[src/rtl/dac_spi_tx.sv]
// SPI write-frame serialiser for an MCP4922-style 12-bit DAC, fed by the synth mixer.
// One latest-wins pending slot; a saturating counter records samples dropped unsent.
module dac_spi_tx #(
   parameter int unsigned CLK_DIV  = 2,
   parameter logic [3:0]  CFG_BITS = 4'b0011,
   parameter bit          LDAC_EN  = 1'b1
) (
   input  logic        i_clk,
   input  logic        i_rst,
   input  logic [15:0] i_sample,
   input  logic        i_sample_valid,
   output logic        o_dac_cs_n,
   output logic        o_dac_sclk,
   output logic        o_dac_mosi,
   output logic        o_dac_ldac_n,
   output logic        o_busy,
   output logic [7:0]  o_overrun_cnt
);

   localparam int unsigned      DIV_W    = (CLK_DIV > 1) ? $clog2(CLK_DIV) : 1;
   localparam logic [DIV_W-1:0] DIV_LAST = DIV_W'(CLK_DIV - 1);

   typedef enum logic [2:0] {
      IDLE,
      SHIFT,
      HOLD,
      GAP,
      LDAC
   } state_e;

   state_e           state_q, state_d;
   logic             pend_vld_q, pend_vld_d;
   logic [11:0]      pend_data_q, pend_data_d;
   logic [15:0]      shift_q, shift_d;
   logic [3:0]       bit_q, bit_d;
   logic [DIV_W-1:0] div_q, div_d;
   logic             phase_q, phase_d;
   logic [7:0]       overrun_q, overrun_d;
   logic             consume;
   logic             div_done;

   // The DAC only has 12 bits of resolution; the low nibble is truncated.
   logic sample_lsb_unused;
   assign sample_lsb_unused = ^i_sample[3:0];

   always_ff @(posedge i_clk) begin
      if (i_rst) begin
         state_q     <= IDLE;
         pend_vld_q  <= 1'b0;
         pend_data_q <= '0;
         shift_q     <= '0;
         bit_q       <= '0;
         div_q       <= '0;
         phase_q     <= 1'b0;
         overrun_q   <= '0;
      end else begin
         state_q     <= state_d;
         pend_vld_q  <= pend_vld_d;
         pend_data_q <= pend_data_d;
         shift_q     <= shift_d;
         bit_q       <= bit_d;
         div_q       <= div_d;
         phase_q     <= phase_d;
         overrun_q   <= overrun_d;
      end
   end

   always_comb begin
      state_d     = state_q;
      pend_vld_d  = pend_vld_q;
      pend_data_d = pend_data_q;
      shift_d     = shift_q;
      bit_d       = bit_q;
      phase_d     = phase_q;
      overrun_d   = overrun_q;
      consume     = 1'b0;
      div_done    = (div_q == DIV_LAST);
      div_d       = div_done ? '0 : div_q + 1'b1;

      case (state_q)
         IDLE: begin
            div_d   = '0;
            phase_d = 1'b0;
            if (pend_vld_q) begin
               consume = 1'b1;
               shift_d = {CFG_BITS, pend_data_q};
               bit_d   = 4'd15;
               state_d = SHIFT;
            end
         end
         SHIFT: begin
            if (div_done) begin
               if (!phase_q) begin
                  phase_d = 1'b1;
               end else begin
                  phase_d = 1'b0;
                  // Advance MOSI only on the falling SCLK so it is stable across the rise.
                  if (bit_q == 4'd0) begin
                     state_d = HOLD;
                  end else begin
                     bit_d   = bit_q - 1'b1;
                     shift_d = {shift_q[14:0], 1'b0};
                  end
               end
            end
         end
         HOLD: begin
            if (div_done) state_d = GAP;
         end
         GAP: begin
            if (div_done) begin
               if (LDAC_EN) state_d = LDAC;
               else         state_d = IDLE;
            end
         end
         LDAC: begin
            if (div_done) state_d = IDLE;
         end
         default: state_d = IDLE;
      endcase

      // A sample arriving while IDLE takes the old one is the new pending, not an overrun.
      if (i_sample_valid) begin
         pend_data_d = i_sample[15:4];
         pend_vld_d  = 1'b1;
         if (pend_vld_q && !consume && (overrun_q != 8'hFF)) overrun_d = overrun_q + 8'd1;
      end else if (consume) begin
         pend_vld_d = 1'b0;
      end
   end

   assign o_dac_cs_n    = !((state_q == SHIFT) || (state_q == HOLD));
   assign o_dac_sclk    = (state_q == SHIFT) && phase_q;
   assign o_dac_mosi    = ((state_q == SHIFT) || (state_q == HOLD)) && shift_q[15];
   assign o_dac_ldac_n  = !(LDAC_EN && (state_q == LDAC));
   assign o_busy        = pend_vld_q || (state_q != IDLE);
   assign o_overrun_cnt = overrun_q;

endmodule

[config.mk]
export PLATFORM = ihp-sg13g2
export DESIGN_NAME = dac_spi_tx
export DESIGN_NICKNAME = d
export VERILOG_FILES = /design/src/rtl/dac_spi_tx.sv
export SDC_FILE = /design/constraint.sdc
export NUM_CORES = 1
export LEC_CHECK = 0
export CAP_MARGIN = 20
export CORE_MARGIN = 24
export CORE_UTILIZATION = 55
export DETAILED_ROUTE_END_ITERATION = 10
export DONT_BUFFER_PORTS = 1
export HOLD_SLACK_MARGIN = 0.06
export PLACE_DENSITY = 0.85
export SYNTH_ARGS = -nofsm -noshare
export SYNTH_HDL_FRONTEND = slang
export SYNTH_SLANG_ARGS = --single-unit
[constraint.sdc]
create_clock -name i_clk -period 1.2 [get_ports i_clk]
set_input_delay 0.06 -clock i_clk [delete_from_list [all_inputs] [get_ports i_clk]]
set_output_delay 0.06 -clock i_clk [all_outputs]
set_load 0.05 [all_outputs]
==> results of run 1 <==
where the power goes:
group	internal, mW	switching, mW
logic	0.110	0.141
registers	2.16	0.0269
clock network	0.281	0.329
sequential cells by signal, indices dropped and copies added (netlist names):
| register | count |
|---|---|
| pend_data_q | 12 |
| pend_vld_q | 1 |
| div_done | 1 |
| phase_q | 1 |
| o_overrun_cnt | 8 |
| shift_q | 16 |
| bit_q | 4 |
| state_q | 3 |
cells in the mapped netlist:
| master | count |
|---|---|
| dfrbpq_1 | 46 |
| a21oi_1 | 41 |
| nor2_1 | 27 |
| inv_1 | 23 |
| nand2_1 | 21 |
| buf_1 | 17 |
| a221oi_1 | 15 |
| nand2b_1 | 14 |
| nand3_1 | 10 |
| nor3_1 | 8 |
| o21ai_1 | 7 |
| a21o_1 | 4 |
| and2_1 | 4 |
| and3_1 | 4 |
| and4_1 | 4 |
| nor4_1 | 3 |
| mux2_1 | 2 |
| nand3b_1 | 2 |
| nor2b_1 | 2 |
| or2_1 | 2 |
| xnor2_1 | 2 |
| buf_2 | 1 |
| buf_8 | 1 |
| nand2_2 | 1 |
| nand4_1 | 1 |
| or4_1 | 1 |
| tiehi | 1 |
| xor2_1 | 1 |
through the flow:
stage,setup TNS (ps),cell area [sq um],cells,util
2_1_floorplan,0,4570,310,-
3_3_place_gp,0,4640,322,0.639
3_5_place_dp,0,4640,322,0.639
4_1_cts,0,5040,349,0.694
5_1_grt,-15.2,5100,354,0.703
6_report,0,5100,354,0.703
worst reg2reg max path, delay by kind of cell, from the launching register on:
family	cells	stage delay (ps)
buffers and inverters	2	540
and+or+nand+nor	2	230
DFF	1	240
logic make-up (layout without fill, tap and decap cells):
family                    after synthesis  count (layout)  synth area share
xor gates and xnor gates                3               3            0.0103
DFF                                    46              46             0.531
other                                   1              46           0.00171
buffers and inverters                  42              86            0.0663
AOI/OAI and AO/OA                      67              67             0.166
muxes                                   2               2           0.00856
and+or+nand+nor                       104             104             0.216
timing repair:
item	in CTS	in global routing
gates resized for setup	0	5
endpoints found under the setup margin	0	14
hold endpoints to repair	46	0
hold buffers	16	0
final cells by class:
class | instances | area [sq um] | area share
multi-input cells | 176 | 1720 | 0.336
clock inverters | 2 | 10.9 | 0.00213
flip-flops and latches | 46 | 2260 | 0.442
tie cells | 46 | 334 | 0.0654
clock buffers | 9 | 131 | 0.0256
inverters | 23 | 125 | 0.0245
repair buffers | 52 | 532 | 0.104
per-layer routing:
layer	global-route usage	wire, um
Metal5	0	16
Metal4	0	428
Metal3	0.0843	3110
Metal2	0.169	4380
final timing paths:
kind | from | to
setup / recovery | state_q[0]$_SDFFE_PP0P_ | div_done$_SDFF_PP0_
hold reg to reg | shift_q[13]$_SDFFE_PP0P_ | shift_q[14]$_SDFFE_PP0P_
setup reg to reg | state_q[0]$_SDFFE_PP0P_ | div_done$_SDFF_PP0_
hold / removal | i_sample_valid | o_overrun_cnt[4]$_SDFFE_PP0P_
==> metrics.md, run 1 <==
| Metric | Value |
|---|---|
| Delay-heaviest family, CP | buffers and inverters |
| Clk slew on worst S/H paths | 50 ps |
| Via count | about 2100 |
| Gate Count Post-Synth | approximately 270 |
| Max-slew violation count | 0 |
| Total Power | 3.04 mW |
| Slowest library cell on the worst path | dlygate4sd3_1 |
| Worst hold path type | in -> reg |
| Arr. time, crit path | 1230 ps |
| Hold Fails Final Rpt | 0 |
| Final clock skew | 4.17 ps |
| CTS buffer count | 9 |
| Worst Reg-to-Reg Cells | 4 |
| Max-fanout violation count | 0 |
| Post-synthesis instance area | roughly 4200 sq um |
| Global-route wire length before repair | 12.5 mm |
| Post-synthesis cell type count | 28 |
| Min-Delay Path Depth | 4 |
| Critical Path RT | 1310 ps |
| Register area share after synthesis | 0.531 |
| DRT iter0 DRCs | 208 |
| Post-synth top area share | 0.531 |
| Starting density of the core | 0.584 |
| Nets | 373 |
| Routed wire per std cell | 22.4 um |
| Largest net degree at the start of global routing | 34 |
| Critical Path Stages | 4 |
| Max Cap Viol | 0 |
| Die span in y | roughly 140 um |
| H-tree lvl count | 3 |
| # setup viols final | 0 |
| Clock latency on the worst-skew pair | 220 ps |
| Min cycle time layout | ~1100 ps |
| Share of cells above drive strength 1 | 0.0508 |
| Worst-path fanout max | 8 |
| Post-DP HPWL | 5.27 mm |
| Slew HR | 0.875 |
| # DRC | 0 |
| Fillers | 335 |
| Critical path buffers and inverters | 2 |
| IO buf count | 0 |
| Final worst setup slack | between 70 and 80 ps |
| Root Buffer | buf_4 |
| VDD IR max | roughly 6.2 mV |
| Syn avg cell area | 16.0 sq um |
| Clock Path Buffers | 2 |
| Period utilization | 0.935 |
| Rows | 22 |
| CTS sink cnt | 46 |
| Die W | 136 um |
| Vias in the first global route | 1986 |
| Most numerous cell on the critical path | nor3_1 |
| Most common cell after layout, fill and taps aside | tiehi |
| Boundary Pins | 32 |
| Peak Freq | 891 MHz |
| Post-Route WL | 7.93 mm |
| Top post-synthesis cells by area | dfrbpq_1, a21oi_1, a221oi_1 |
| WS Path Type | reg -> reg |
| Syn. warnings | 1 |
| Area growth, synth to finish | 20.4% |
| Dpl ws | 62.4 ps |
| RSZ-0062 raised after global routing | yes |
| Element type at the critical path end | flip-flop |
| PwrDens | 596 nW/um^2 |
| Initial antenna violation count | 0 |
| Setup slack, reg-to-reg | 80 ps |
| Measured slew at the worst slew-check pin | 314 ps |
| Startpoint types | flip-flop |
| CTS tree | built |
| Commonest cells after routing, fill and taps aside | tiehi, dfrbpq_1, a21oi_1, buf_1, nor2_1 |
| Tapcells inserted | 0 |
| Antenna Cells | 0 |
| Hold WS | 210 ps |
| GR Overflow Total | 0 |
| Cell breakdown of the critical path | nor3_1, buf_1, nor3_1, dlygate4sd3_1 |
| Core box area | 7260 sq um |
| Status | complete, no violations |
| Drt pass-1 iters | 4 |
| Aggregate global-route resource usage | 0.0608 |
| Placer Congestion | 0.471 |
| Post-DRT Antenna Nets | 0 |
| Yosys reg bits | 46 |
| Area leader, netlist | dfrbpq_1 |
| CP peak stage delay | ~400 ps |
| Die area | 18400 sq um |
| Setup bufs post-CTS | 0 |
| Via/cell ratio | 5.87 |
| P_leak | 161 nW |
(Power assumes the default switching activity.)
==> run 2: changes to the inputs <==
==> constraint.sdc (replaced) <==
create_clock -name i_clk -period 0.9 [get_ports i_clk]
set_input_delay 0.045 -clock i_clk [delete_from_list [all_inputs] [get_ports i_clk]]
set_output_delay 0.045 -clock i_clk [all_outputs]
set_load 0.05 [all_outputs]
==> metrics.md, run 2 (synthesis gave the netlist of run 1 again) <==
| Metric | Value |
|---|---|
| Largest net degree at the start of global routing | between 40 and 50 |
| GR Util Metal4 | 0.00687 |
| P_leak | about 140 nW |
| Number of flip-flops in the largest register | 16 |
| GR Util Metal2 | 0.202 |
| Worst-path fanout max | 7 |
| Arr. time, crit path | 1200 ps |
| CP peak stage delay | 220 ps |
| Clock latency on the worst-skew pair | 230 ps |
| Violated checks | hold timing, setup timing |
| Core box area | 7260 sq um |
| Clk slew on worst S/H paths | 50 ps |
| Max-fanout violation count | 0 |
| Min cycle time layout | approximately 1100 ps |
| Aggregate global-route resource usage | 0.0733 |
| Fillers | 245 |
| IO buf count | 0 |
| Routing usage on Metal3 | 0.0980 |
| Final worst setup slack | -234 ps |
| Antenna Cells | 0 |
| Period utilization | 1.26 |
| Critical Path RT | roughly 970 ps |
| Initial antenna violation count | 0 |
| Hold WS | -135 ps |
| CTS sink cnt | 46 |
| Routed wire per std cell | 27.0 um |
| Post-DP HPWL | 5.61 mm |
| Slew HR | 0.875 |
| Measured slew at the worst slew-check pin | 313 ps |
| DRT iter0 DRCs | 203 |
| GR peak layer | Metal2 |
| Nets | between 400 and 500 |
| # DRC | 0 |
| Min-Delay Path Depth | 1 |
| CTS buffer count | 9 |
| Max-slew violation count | 0 |
| Clock Path Buffers | 2 |
| GR Overflow Total | 0 |
| Die span in y | approximately 140 um |
| Slowest library cell on the worst path | dfrbpq_1 |
| Area growth, synth to finish | 39.0% |
| Setup slack, reg-to-reg | -230 ps |
| VDD IR max | between 5 and 6 mV |
| Global-route wire length before repair | 15.1 mm |
| Startpoint types | flip-flop |
| WS Path Type | reg -> reg |
| Die area | 18400 sq um |
| Max Cap Viol | 0 |
| Tapcells inserted | 0 |
| Largest Register | shift_q |
| Post-Layout Cell Count | 393 |
| Post-route cell area | just under 6000 sq um |
| Worst hold path type | in -> reg |
| Worst Reg-to-Reg Cells | 5 |
| Commonest cells after routing, fill and taps aside | tiehi, buf_1, a21oi_1, dfrbpq_1, nor2_1 |
| Share of cells above drive strength 1 | 0.226 |
| # setup viols final | 35 |
| Drt pass-1 iters | 4 |
| Final clock skew | around 6.2 ps |
| Placer Congestion | 0.467 |
| Starting density of the core | 0.584 |
| Most common cell after layout, fill and taps aside | tiehi |
| PwrDens | 726 nW/um^2 |
| CTS tree | built |
| H-tree lvl count | 3 |
| Placed Cells | around 350 |
| Root Buffer | buf_4 |
| Element type at the critical path end | flip-flop |
| Die W | about 140 um |
| Via count | 2438 |
| Cell breakdown of the critical path | nor4_2, o21ai_1, buf_4, buf_8, a221oi_1 |
| Post-DRT Antenna Nets | 0 |
| Dpl ws | -110 ps |
| Boundary Pins | 32 |
| Peak Freq | 882 MHz |
| Status | finished, violations left |
| Via/cell ratio | 6.20 |
| Vias in the first global route | 2349 |
| Post-Place Cell Area | 5040 sq um |
| Post-Route WL | 10.6 mm |
| Rows | 22 |
| RSZ-0062 raised after global routing | yes |
| Hold bufs inserted after CTS | 14 |
| Setup TNS | -4410 ps |
| Hold Fails Final Rpt | 31 |
==> run 2: cell types whose count changed in the layout (fill, tap and decap cells not counted), moves of 8 or more <==
cell      delta
buf_2        +8
dfrbpq_1    -16
buf_1        +8
buf_8       +21
dfrbpq_2    +16
==> run 2: routing by layer <==
| layer | part of all wire | up-vias | routed length, um |
|---|---|---|---|
| Metal1 | - | 1155 | - |
| Metal5 | 0.0037 | - | 39 |
| Metal4 | 0.11 | 4 | 1180 |
| Metal3 | 0.36 | 182 | 3850 |
| Metal2 | 0.52 | 1097 | 5540 |
==> run 2: final timing paths <==
| check | startpoint | to |
|---|---|---|
| worst min-delay path | i_rst | shift_q[15]$_SDFFE_PP0P_ |
| worst min register to register | shift_q[13]$_SDFFE_PP0P_ | shift_q[14]$_SDFFE_PP0P_ |
| worst max-delay path | bit_q[2]$_SDFFE_PP0P_ | shift_q[11]$_SDFFE_PP0P_ |
| worst max register to register | bit_q[2]$_SDFFE_PP0P_ | shift_q[11]$_SDFFE_PP0P_ |
==> run 2: per-stage QoR <==
stage               utilization  hold WS (ps)  power (mW)
floorplan                     -           155        3.18
global placement          0.694           118        3.25
detailed placement        0.694           122        3.26
CTS                       0.788          -127        4.21
global route              0.811          -129        4.42
finish                    0.811          -135        4.28
==> run 2: critical path: cells and delay by family, from the launching register on <==
kind                   cells  cell delay (ps)
AO/OA/AOI/OAI              2              320
AND/OR/NAND/NOR            1              200
buffers and inverters      2              230
flip-flops                 1              220
==> run 2: final cells by class <==
cell class                      count  area (sq um)  share of cell area
Sequential cell                    46          2280               0.388
Multi-Input combinational cell    176          1820               0.309
Timing Repair Buffer               86          1150               0.195
Tie cell                           46           334              0.0567
Clock buffer                       14           167              0.0283
Inverter                           23           127              0.0216
Clock inverter                      2          10.9             0.00185
==> run 2: repair_timing <==
action / 4_1_cts / 5_1_grt
gates resized for setup: 38 / 29
pin swaps: 32 / 21
hold endpoints to repair: 46 / 31
endpoints found under the setup margin: 34 / 41
setup buffers: 12 / 5
==> run 2: power by group <==
group	switching [mW]	internal [mW]
sequential	0.0379	2.88
combinational	0.236	0.216
clock	0.472	0.437
total	0.745	3.54
==> run 3: changes to the inputs <==
--- a/config.mk
+++ b/config.mk
@@ -12,6 +12,7 @@
 export DONT_BUFFER_PORTS = 1
 export HOLD_SLACK_MARGIN = 0.06
 export PLACE_DENSITY = 0.85
+export RECOVER_POWER = 100
 export SYNTH_ARGS = -nofsm -noshare
 export SYNTH_HDL_FRONTEND = slang
 export SYNTH_SLANG_ARGS = --single-unit
==> metrics.md, run 3 (synthesis gave the netlist of run 1 again) <==
| Metric | Value |
|---|---|
| Status | finished, violations left |
| Violated checks | hold timing, setup timing |
| Nets | 407 |
| Max-slew violation count | 0 |
| Hold Fails Final Rpt | 31 |
| Period utilization | 1.26 |
| Post-DRT Antenna Nets | 0 |
| Via count | 2438 |
| Gate power share | 0.106 |
| Initial antenna violation count | 0 |
| Peak Freq | 882 MHz |
| Seq pwr share | 0.682 |
| Placer Congestion | 0.467 |
| Arr. time, crit path | 1200 ps |
| Min cycle time layout | 1130 ps |
| Most common cell after layout, fill and taps aside | tiehi |
| Aggregate global-route resource usage | 0.0733 |
| WS Path Type | reg -> reg |
| GR Overflow Total | 0 |
| RSZ-0062 raised after global routing | yes |
| Core box area | 7260 sq um |
| DRT iter0 DRCs | 205 |
| Pint | 3.53 mW |
| Fin util | 0.811 |
| Tapcells inserted | 0 |
| IO buf count | 0 |
| VDD IR max | around 5.0 mV |
| Commonest cells after routing, fill and taps aside | tiehi, buf_1, a21oi_1, dfrbpq_1, nor2_1 |
| Routed wire per std cell | 27.0 um |
| Number of flip-flops in the largest register | 16 |
| Antenna Cells | 0 |
| Final clock skew | 6.22 ps |
| Sw frac | 0.174 |
| P_leak | 140 nW |
| Worst-path fanout max | 7 |
| Worst hold path type | in -> reg |
| Global-route wire length before repair | around 15 mm |
| Startpoint types | flip-flop |
| Post-Route WL | 10.6 mm |
| Clock latency on the worst-skew pair | 230 ps |
| Post-DP HPWL | 5.61 mm |
| Drt pass-1 iters | 4 |
| Multi-input combinational cell area | 1820 sq um |
| Slowest library cell on the worst path | dfrbpq_1 |
| Die area | 18400 sq um |
| Die W | 136 um |
| Hold bufs inserted after CTS | 14 |
| Largest net degree at the start of global routing | 45 |
| Root Buffer | buf_4 |
| Max-fanout violation count | 0 |
| Hold WS | -135 ps |
| Share of cells above drive strength 1 | 0.221 |
| Post-route cell area | 5890 sq um |
| H-tree lvl count | 3 |
| Die span in y | 136 um |
| Measured slew at the worst slew-check pin | 313 ps |
| Clock Path Buffers | 2 |
| Max Cap Viol | 0 |
| CP peak stage delay | 220 ps |
| Net Sw Power | 745 uW |
| PwrDens | 727 nW/um^2 |
| Post-Place Cell Area | 5040 sq um |
| Via/cell ratio | 6.20 |
| Rows | 22 |
| Critical Path RT | 970 ps |
| Fillers | 246 |
| # setup viols final | 35 |
| Element type at the critical path end | flip-flop |
| Dpl ws | -110 ps |
| Slew HR | 0.875 |
| Clock power frac | 0.212 |
| Cell breakdown of the critical path | nor4_2, o21ai_1, buf_4, buf_8, a221oi_1 |
| CTS buffer count | 9 |
| Largest Register | shift_q |
| CTS tree | built |
| Storage element area | 2280 sq um |
| Final worst setup slack | -234 ps |
| CTS sink cnt | 46 |
| Boundary Pins | 32 |
| Vias in the first global route | 2349 |
| Starting density of the core | 0.584 |
| Clk slew on worst S/H paths | 50 ps |
| Area growth, synth to finish | 38.9% |
| # DRC | 0 |
==> run 3: final timing paths <==
| path | start | end | slack [ps] | depth (start not counted) |
|---|---|---|---|---|
| max | bit_q[2]$_SDFFE_PP0P_ | shift_q[11]$_SDFFE_PP0P_ | -230 | 5 |
| max reg2reg | bit_q[2]$_SDFFE_PP0P_ | shift_q[11]$_SDFFE_PP0P_ | -230 | 5 |
| min reg2reg | shift_q[13]$_SDFFE_PP0P_ | shift_q[14]$_SDFFE_PP0P_ | 300 | 2 |
| min | i_rst | shift_q[15]$_SDFFE_PP0P_ | -130 | 1 |
==> run 3: metrics by stage <==
stage          hold slack, ps  TNS, ps  power [mW]  std cells
6_report                 -135    -4430        4.28        393
5_1_grt                  -129    -6260        4.42        393
4_1_cts                  -127    -2000        4.21        389
3_5_place_dp              122    -2290        3.26        348
3_3_place_gp              118     -886        3.25        348
2_1_floorplan             155    -3160        3.18        310
==> run 3: power groups by stage <==
stage | sequential, mW | combinational (mW) | clock, mW
floorplan | 2.94 | 0.237 | 0
global placement | 2.94 | 0.309 | 0
finish | 2.92 | 0.452 | 0.909
CTS | 2.91 | 0.391 | 0.914
detailed placement | 2.94 | 0.320 | 0
global route | 2.92 | 0.488 | 1.01
==> run 3: cell type report <==
cell class                 instances  share of cell area
sequential                        46               0.387
timing repair buffer              86               0.195
multi-input combinational        176               0.310
clock buffer                      14              0.0283
inverter                          23              0.0216
tie                               46              0.0567
clock inverter                     2             0.00185
==> run 3: timing repair <==
| item | CTS | global route |
|---|---|---|
| setup buffers | 12 | 5 |
| hold endpoints to repair | 46 | 31 |
| gates resized for setup | 38 | 29 |
| endpoints found under the setup margin | 34 | 41 |
| pin swaps | 32 | 21 |
==> run 3: critical path: cells and delay by family (launching register included) <==
family / cells / cell delay (ps)
AO/OA/AOI/OAI: 2 / 320
buffers and inverters: 2 / 230
flip-flops: 1 / 220
AND/OR/NAND/NOR: 1 / 200
==> run 3: routing by layer <==
| metal | routed length, um | track usage | vias to the layer above |
|---|---|---|---|
| Metal5 | 39 | 0 | - |
| Metal4 | 1180 | 0.00687 | 4 |
| Metal3 | 3850 | 0.0980 | 182 |
| Metal2 | 5530 | 0.202 | 1097 |
| Metal1 | - | - | 1155 |
